`config.mk`:
```
export PLATFORM = asap7
export DESIGN_NAME = mem_access_ctrl
export DESIGN_NICKNAME = d
export VERILOG_FILES = /design/src/rtl/mem_access_ctrl.sv
export SDC_FILE = /design/constraint.sdc
export NUM_CORES = 1
export LEC_CHECK = 0
export ABC_AREA = 1
export BUFFER_PORTS_ARGS = -buffer_cell BUFx2_ASAP7_75t_R
export CORE_MARGIN = 1.5
export CORE_UTILIZATION = 25
export CORNER = BC
export CTS_BUF_LIST = BUFx8_ASAP7_75t_R
export CTS_CLUSTER_SIZE = 16
export DETAILED_ROUTE_END_ITERATION = 10
export PLACE_DENSITY = 0.56
export SLEW_MARGIN = 20
export SYNTH_ARGS = -nofsm -noshare
export SYNTH_HDL_FRONTEND = slang
export SYNTH_SLANG_ARGS = --single-unit
```
`constraint.sdc`:
```
# times in ps, capacitances in fF
create_clock -name clk -period 310 [get_ports clk]
set_clock_uncertainty 15 [all_clocks]
set_input_delay 62 -clock clk [delete_from_list [all_inputs] [get_ports clk]]
set_output_delay 62 -clock clk [all_outputs]
set_load 2 [all_outputs]
```
`src/rtl/mem_access_ctrl.sv`:
```
// Memory access controller: IDLE/REQ/DONE handshake between the control unit and memory.
// Optional build macro MEM_TIMEOUT_EN adds a REQ-state timeout that aborts with a sticky err.
`timescale 1ns/1ps
module mem_access_ctrl #(
  parameter int ADDR_W      = 16,
  parameter int DATA_W      = 16,
  parameter int TIMEOUT_CYC = 15
) (
  input  logic              clk,
  input  logic              reset,
  input  logic              start,
  input  logic              rw,
  input  logic [ADDR_W-1:0] addr,
  input  logic [DATA_W-1:0] wdata,
  output logic              busy,
  output logic              done,
  output logic [DATA_W-1:0] mdr_data,
  output logic              mdr_write,
  output logic              err,
  output logic              mem_req,
  output logic              mem_we,
  output logic [ADDR_W-1:0] mem_addr,
  output logic [DATA_W-1:0] mem_wdata,
  input  logic [DATA_W-1:0] mem_rdata,
  input  logic              mem_ack
);

  typedef enum logic [1:0] {
    S_IDLE = 2'd0,
    S_REQ  = 2'd1,
    S_DONE = 2'd2
  } state_t;

  state_t r_state;

`ifdef MEM_TIMEOUT_EN
  localparam int CNT_W = (TIMEOUT_CYC < 2) ? 1 : $clog2(TIMEOUT_CYC);
  logic [CNT_W-1:0] r_cnt;
  logic             r_err;
  assign err = r_err;
`else
  logic w_unused_timeout;
  assign w_unused_timeout = (TIMEOUT_CYC != 0);
  assign err = 1'b0;
`endif

  always_ff @(posedge clk or negedge reset) begin
    if (!reset) begin
      r_state   <= S_IDLE;
      busy      <= 1'b0;
      done      <= 1'b0;
      mdr_data  <= '0;
      mdr_write <= 1'b0;
      mem_req   <= 1'b0;
      mem_we    <= 1'b0;
      mem_addr  <= '0;
      mem_wdata <= '0;
`ifdef MEM_TIMEOUT_EN
      r_cnt     <= '0;
      r_err     <= 1'b0;
`endif
    end else begin
      done      <= 1'b0;
      mdr_write <= 1'b0;
      case (r_state)
        S_IDLE: begin
          if (start) begin
            r_state   <= S_REQ;
            busy      <= 1'b1;
            mem_req   <= 1'b1;
            mem_we    <= rw;
            mem_addr  <= addr;
            mem_wdata <= wdata;
`ifdef MEM_TIMEOUT_EN
            r_cnt     <= '0;
            r_err     <= 1'b0;
`endif
          end
        end
        S_REQ: begin
          // An acknowledge always takes priority over a timeout in the same cycle.
          if (mem_ack) begin
            r_state <= S_DONE;
            mem_req <= 1'b0;
            mem_we  <= 1'b0;
            done    <= 1'b1;
            if (!mem_we) begin
              mdr_data  <= mem_rdata;
              mdr_write <= 1'b1;
            end
          end
`ifdef MEM_TIMEOUT_EN
          else if (r_cnt == CNT_W'(TIMEOUT_CYC - 1)) begin
            r_state <= S_DONE;
            mem_req <= 1'b0;
            mem_we  <= 1'b0;
            done    <= 1'b1;
            r_err   <= 1'b1;
          end else begin
            r_cnt <= r_cnt + 1'b1;
          end
`endif
        end
        S_DONE: begin
          r_state <= S_IDLE;
          busy    <= 1'b0;
        end
        default: begin
          r_state <= S_IDLE;
          busy    <= 1'b0;
        end
      endcase
    end
  end

endmodule

```
* Word level (Yosys, flattened, before mapping)
Index checks and enable logic that the tools add are counted.
Word-level totals: register bits after elaboration 55, input port bits 53, output and inout port bits 54, word-level logic and storage cells 35
Operators by class: eq/ne operators 3, mux-type cells 14, bitwise gates (word level) 2, reductions and logical operators 7
Operators by type and width (count):
- $mux 1 | 8
- $pmux 1 s2 | 3
- $reduce_and 2->1 | 3
- $reduce_and 3->1 | 2
- $mux 2 | 2
- $ne 2x2->1 const B | 2
- $pmux 2 s2 | 1
- $eq 2x1->1 const B | 1
- $logic_not 2->1 | 1
- $not 1->1 | 2
- $reduce_bool 2->1 | 1

* Logic depth before layout (Yosys ltp)
Gate-level depths: netlist of the first run.
depth after elaboration 3, mapped depth 6, mapped depth without buffers 5

* Least setup slack after synthesis of the first run
OpenSTA, ideal clock, no wires.
kind reg-to-output, start point reg mem_we, end point out mem_we, arrival time 99.9 ps, required time 233.0 ps, slack 133.1 ps, stages on the path, launching flop included 4, buffers on the path 2, path through DFFASRHQNx1 BUFx4f INVx3 BUFx6f
RTL lines:
- from (decl) | RTL line 21 | output logic mem_we,
- from (signal assigned) | RTL line 71 | mem_we <= rw;
No word-level cell between the ends.

* Final worst setup path of the first run
start point reg r_state[1], end point reg mem_addr[12]
On the way: cells in the longest elaborated chain, start to end 2
RTL lines:
- from (decl) | RTL line 34 | state_t r_state;
- from (signal assigned) | RTL line 49 | r_state <= S_IDLE;
- from (signal assigned) | RTL line 68 | r_state <= S_REQ;
- from (signal assigned) | RTL line 83 | r_state <= S_DONE;
- $logic_not 2->1 | RTL line 65 | case (r_state)
- $reduce_and 2->1 (no source line)
- to (signal assigned) | RTL line 72 | mem_addr <= addr;
- to (decl) | RTL line 22 | output logic [ADDR_W-1:0] mem_addr,
Every way passes these cells. A chain may end at the register's enable or synchronous reset.

==> results.json, run 1 <==
{
  "status": "complete, no violations",
  "route.m4.wl_um": 84,
  "hold_slack_ps": 18.99,
  "finalCritPeriodShare_pct": 73.86,
  "yosys.area_share.adder_pct": 0,
  "fmax_mhz": 4367,
  "maxCapViolations": 0,
  "fin_tns_setup_ps": 0,
  "cp_max_fo": 69,
  "placed_area_um2": 50.87,
  "setup_viol": 0,
  "clk_latency_ps": 37,
  "wl_m3_um": 365,
  "postSynthCellCount": 251,
  "cts_max_path_buffers": 2,
  "cts-htree-levels": 2,
  "io_pins": 107,
  "initial_core_util_pct": 25.39,
  "grt_pass1_wl_um": 1349,
  "fin_cells": 499,
  "fillCellCount": 744,
  "yosysSeqAreaShare_pct": 52.55,
  "core_um2": 156.3,
  "endpoint_kind": "register",
  "p_leak_nw": 21.41,
  "viasPerCell": 5.218,
  "synth_cell_types": 21,
  "gr-total-overflow": 0,
  "synth-compound-area-share_pct": 15.14,
  "hold_path_class": "input port to register",
  "whs_path_depth": 2,
  "synth_most_common_cell": "DFFASRHQNx1",
  "cts_hold_buf": 0,
  "place_hpwl_um": 640.2,
  "grt_pass1_vias": 2594,
  "grt_max_degree": 70,
  "synth_comb_area_leader": "simple AND/OR/NAND/NOR gates",
  "netlist_top_cells_count": "55 x DFFASRHQNx1, 54 x INVx1, 34 x NAND2x1, 34 x OAI21x1",
  "required_ps": 318,
  "syn2layout_area_growth_pct": 31.20,
  "total_power_mw": 1.231,
  "cts.clk_slew.worst_paths_ps": 15,
  "wl_m2_um": 342,
  "max-slew-margin-rel_pct": 45.54,
  "drc": 0,
  "portBuffers": 105,
  "gp_congestion": 0.5279,
  "synthFlopType": "DFFASRHQNx1",
  "dp_slack_ps": 102.0,
  "synthSimpleGateAreaFrac_pct": 20.95,
  "ys_ff_latch": 55,
  "num_rows": 46,
  "utilization_pct": 33.31,
  "synth_xor_area_share_pct": 0,
  "p_per_area_nw_per_um2": 23650,
  "vias": 2604,
  "vdd_drop_max_mv": 3.535,
  "cts_tree": "built",
  "synthDominantCellAreaShare_pct": 52.55,
  "arrival_ps": 237,
  "rsz0062_at_grt": "false",
  "cts-root-buf": "BUFx8",
  "die_area_um2": 243.3,
  "die_width_um": 15.60,
  "cts.sinks": 55,
  "drive_gt1_share_pct": 32.19,
  "slew_violations": 0,
  "fin_crit_ps": 229.0,
  "async_flop_share_pct": 100.0,
  "n_antenna_cell": 0,
  "wl_per_cell_um": 1.707,
  "ff2ff_path_depth": 4,
  "critical_path_class": "register to register",
  "final.setup.worst_slack_ps": 81.04,
  "yosysTopAreaCell": "DFFASRHQNx1",
  "synth.area.top_cells": "DFFASRHQNx1 53%, OAI21x1 10%, NAND2x1 7.5%",
  "nets": 459,
  "netlist_area_um2": 39.67,
  "grtUsageTotal_pct": 4.387,
  "startpoint_type": "register",
  "syn_area_per_cell_um2": 0.1581,
  "dpl.cell_count": 491,
  "drt_iter0_markers": 57,
  "ys.warnings.count": 1,
  "drtPass1Iterations": 2,
  "wl_um": 852,
  "cts_made_buffers": 5,
  "hold_viol_final": 0,
  "tightest_slew_ps": 174.3,
  "post-cts-setup-buffers": 0,
  "final_area_um2": 52.05,
  "antenna_left": 0,
  "ctsResizeCount": 0,
  "die_h_um": 15.60
}
layer usage:
metal  part of all wire, %  global-route usage, %
M6                       0                      0
M2                      40                  9.458
M7                       0                      0
M5                     6.9                  2.158
M4                     9.9                  2.213
M3                      43                  7.873
cell usage in the layout, fill, tap and decap left out:
| cell type | synthesis | layout |
|---|---|---|
| NAND3x2 | 1 | 1 |
| OAI21x1 | 34 | 34 |
| NAND2x1 | 34 | 34 |
| INVx3 | 1 | 2 |
| BUFx8 | 0 | 6 |
| TIEHIx1 | 1 | 55 |
| NOR2x1 | 9 | 9 |
| INVx2 | 0 | 1 |
| BUFx3 | 5 | 1 |
| TIELOx1 | 1 | 1 |
| AO21x1 | 2 | 2 |
| DFFASRHQNx1 | 55 | 55 |
| NOR2x2 | 10 | 10 |
| INVx1 | 54 | 54 |
| AOI21x1 | 16 | 16 |
| NAND2x2 | 1 | 1 |
| AND3x2 | 0 | 1 |
| NOR3x1 | 16 | 16 |
| BUFx6f | 2 | 2 |
| BUFx2 | 2 | 105 |
| INVx4 | 1 | 1 |
layout make-up:
| cell class | instances | area (um2) | share of cell area [%] |
|---|---|---|---|
| clock inverter | 2 | 0.1312 | 0.2521 |
| sequential | 55 | 20.85 | 40.06 |
| tap | 92 | 2.683 | 5.154 |
| clock buffer | 6 | 1.050 | 2.017 |
| timing repair buffer | 108 | 8.034 | 15.43 |
| tie | 56 | 2.449 | 4.706 |
| inverter | 56 | 2.522 | 4.846 |
| multi-input combinational | 124 | 14.33 | 27.53 |
registers in the layout (all words and copies together) (netlist names):
name and flops:
busy 1, done 1, mdr_data 16, mdr_write 1, mem_addr 16, mem_req 1, mem_wdata 16, mem_we 1
r_state 2
critical path: stages (launching register included):
cell and delay, ps:
DFFASRHQNx1 63, AND3x2 30, BUFx6f 28, NAND2x1 18, OAI21x1 9
path summary, 6_finish.rpt:
path,startpoint,end,slack (ps)
max,r_state[1]$_DFFE_PN0P_,mem_addr[12]$_DFFE_PN0P_,81
min,mem_ack,r_state[0]$_DFFE_PN0P_,19
max reg2reg,r_state[1]$_DFFE_PN0P_,mem_addr[12]$_DFFE_PN0P_,81
min reg2reg,mem_wdata[7]$_DFFE_PN0P_,mem_wdata[7]$_DFFE_PN0P_,23
max in group asynchronous,reset,mem_addr[4]$_DFFE_PN0P_,202
min in group asynchronous,reset,mem_wdata[13]$_DFFE_PN0P_,20
cells by family after synthesis:
| kind of cell | count (synthesis) |
|---|---|
| compound gates | 52 |
| buf+inv | 70 |
| flops | 55 |
| other cells | 2 |
| simple gates | 72 |
power breakdown:
part	switching, mW	internal (mW)
Sequential	0.0732	0.425
Combinational	0.329	0.222
Clock	0.0912	0.0907
No activity file was read; power rests on OpenSTA's default activity.
==> run 2, diff against run 1 <==
Clock period 310 ps to 230 ps, I/O delays scaled along.
==> run 2 against run 1 <==
Effect of this change: cell count rose by 1.0%; count of clock-buffer cells in the layout rose by 1; hold slack got worse by 15 ps; critical path depth fell by 2; combinational power rose by 35%; largest cell class unchanged; critical endpoint is now mem_we; via count fell by 1.8%; highest routed layer unchanged.
==> results.json, run 2 (same netlist as run 1, synthesis figures left out) <==
{
  "status": "complete, no violations",
  "fillCellCount": 758,
  "grtUsageTotal_pct": 4.178,
  "drtPass1Iterations": 2,
  "vias": 2556,
  "finalCritPeriodShare_pct": 84.21,
  "max-slew-margin-rel_pct": 73.83,
  "endpoint_kind": "output port",
  "cts.sinks": 55,
  "vdd_drop_max_mv": 4.999,
  "p_per_area_nw_per_um2": 31680,
  "final_cell_mix": "106 x BUFx2, 55 x INVx1, 55 x DFFASRHQNx1, 55 x TIEHIx1",
  "wl_um": 812,
  "clk_latency_ps": 38,
  "cp_max_fo": 11,
  "cts.clk_slew.worst_paths_ps": 15,
  "grt_pass1_vias": 2534,
  "gr-total-overflow": 0,
  "tightest_slew_ps": 83.75,
  "arrival_ps": 133,
  "die_width_um": 15.60,
  "gp_congestion": 0.5339,
  "syn2layout_area_growth_pct": 32.64,
  "layout_commonest_cell": "BUFx2",
  "dpl.cell_count": 495,
  "clkPwrFrac_pct": 15.3,
  "startpoint_type": "register",
  "hold_path_class": "input port to register",
  "critical_path_class": "register to output port",
  "die_h_um": 15.60,
  "p_sw_mw": 0.6538,
  "internal_power_mw": 1.013,
  "grt_max_degree": 37,
  "core_um2": 156.3,
  "slew_violations": 0,
  "seqPwrFrac_pct": 40.1,
  "swShare_pct": 39.22,
  "fin_tns_setup_ps": 0,
  "cts_made_buffers": 5,
  "antenna_left": 0,
  "io_pins": 107,
  "required_ps": 169,
  "setup_viol": 0,
  "rsz0062_at_grt": "false",
  "num_rows": 46,
  "portBuffers": 105,
  "n_antenna_cell": 0,
  "top_regs": "mdr_data (16), mem_addr (16), mem_wdata (16)",
  "drive_gt1_share_pct": 32.77,
  "wl_per_cell_um": 1.611,
  "maxCapViolations": 0,
  "initial_core_util_pct": 25.39,
  "cts_max_path_buffers": 2,
  "fmax_mhz": 5163,
  "cts_tree": "built",
  "grt_pass1_wl_um": 1297,
  "post-cts-setup-buffers": 0,
  "cts-htree-levels": 2,
  "ctsResizeCount": 0,
  "viasPerCell": 5.071,
  "cts-root-buf": "BUFx8",
  "hold_viol_final": 0,
  "p_leak_nw": 21.97,
  "place_hpwl_um": 650.4,
  "drc": 0,
  "fin_crit_ps": 193.7,
  "combPwrFrac_pct": 44.6,
  "die_area_um2": 243.3,
  "fin_cells": 504,
  "drt_iter0_markers": 36,
  "nets": 464
}
==> run 2: cell count changes in the layout (fill, tap and decap cells not counted) <==
cell and delta:
INVx3 -1, INVx2 -1, BUFx2 +1, INVx1 +1
BUFx6f +1, BUFx8 +1, BUFx3 +3
==> run 2: layout make-up <==
| class | count | area [um2] | area share [%] |
|---|---|---|---|
| Timing Repair Buffer | 113 | 8.515 | 16.18 |
| Multi-Input combinational cell | 124 | 14.33 | 27.24 |
| Sequential cell | 55 | 20.85 | 39.62 |
| Clock buffer | 7 | 1.225 | 2.328 |
| Tie cell | 56 | 2.449 | 4.655 |
| Tap cell | 92 | 2.683 | 5.098 |
| Clock inverter | 1 | 0.04374 | 0.08313 |
| Inverter | 56 | 2.522 | 4.794 |
==> run 2: final timing paths <==
kind,slack (ps),endpoint,startpoint,cells after the start
worst max register to register,40,mem_wdata[7]$_DFFE_PN0P_,r_state[1]$_DFFE_PN0P_,4
min in group asynchronous,10,mem_wdata[12]$_DFFE_PN0P_,reset,2
worst min-delay path,4,r_state[0]$_DFFE_PN0P_,mem_ack,2
worst max-delay path,36,mem_we,mem_we$_DFFE_PN0P_,2
worst min register to register,23,mem_addr[7]$_DFFE_PN0P_,mem_addr[7]$_DFFE_PN0P_,1
max in group asynchronous,127,mem_addr[12]$_DFFE_PN0P_,reset,3
==> run 2: critical path: stages, from the launching register on <==
cell	delay, ps
DFFASRHQNx1	49
INVx3	22
BUFx2	21
==> run 2: repair_timing <==
item	4_1_cts	5_1_grt
setup endpoints to repair	0	0
hold buffers	1	0
hold endpoints to repair	2	0
==> run 2: through the flow <==
stage | worst slack, ps | utilization [%] | power (mW) | hold slack, ps | cell area (um2)
floorplan | 57.41 | - | 1.211 | 14.10 | 42.03
global placement | 52.80 | 32.81 | 1.434 | 22.73 | 51.28
detailed placement | 51.18 | 32.81 | 1.440 | 23.00 | 51.28
CTS | 34.81 | 33.67 | 1.695 | 1.731 | 52.62
global route | 31.62 | 33.67 | 1.743 | 1.437 | 52.62
finish | 36.31 | 33.67 | 1.667 | 3.570 | 52.62
==> run 2: routing by layer <==
layer	routed length, um	vias up	part of all wire, %	GRT usage [%]
M5	57	0	7.0	2.142
M6	0	0	0	0
M7	0	-	0	0
M4	84	55	10	2.325
M3	348	132	43	7.404
M1	-	1013	-	-
M2	322	1356	40	8.843
==> run 2: power groups by stage <==
| stage | combinational, mW | clock (mW) | sequential [mW] |
|---|---|---|---|
| finish | 0.744 | 0.254 | 0.669 |
| floorplan | 0.543 | 0 | 0.669 |
| detailed placement | 0.760 | 0 | 0.680 |
| global placement | 0.756 | 0 | 0.678 |
| global route | 0.793 | 0.272 | 0.678 |
| CTS | 0.762 | 0.263 | 0.671 |
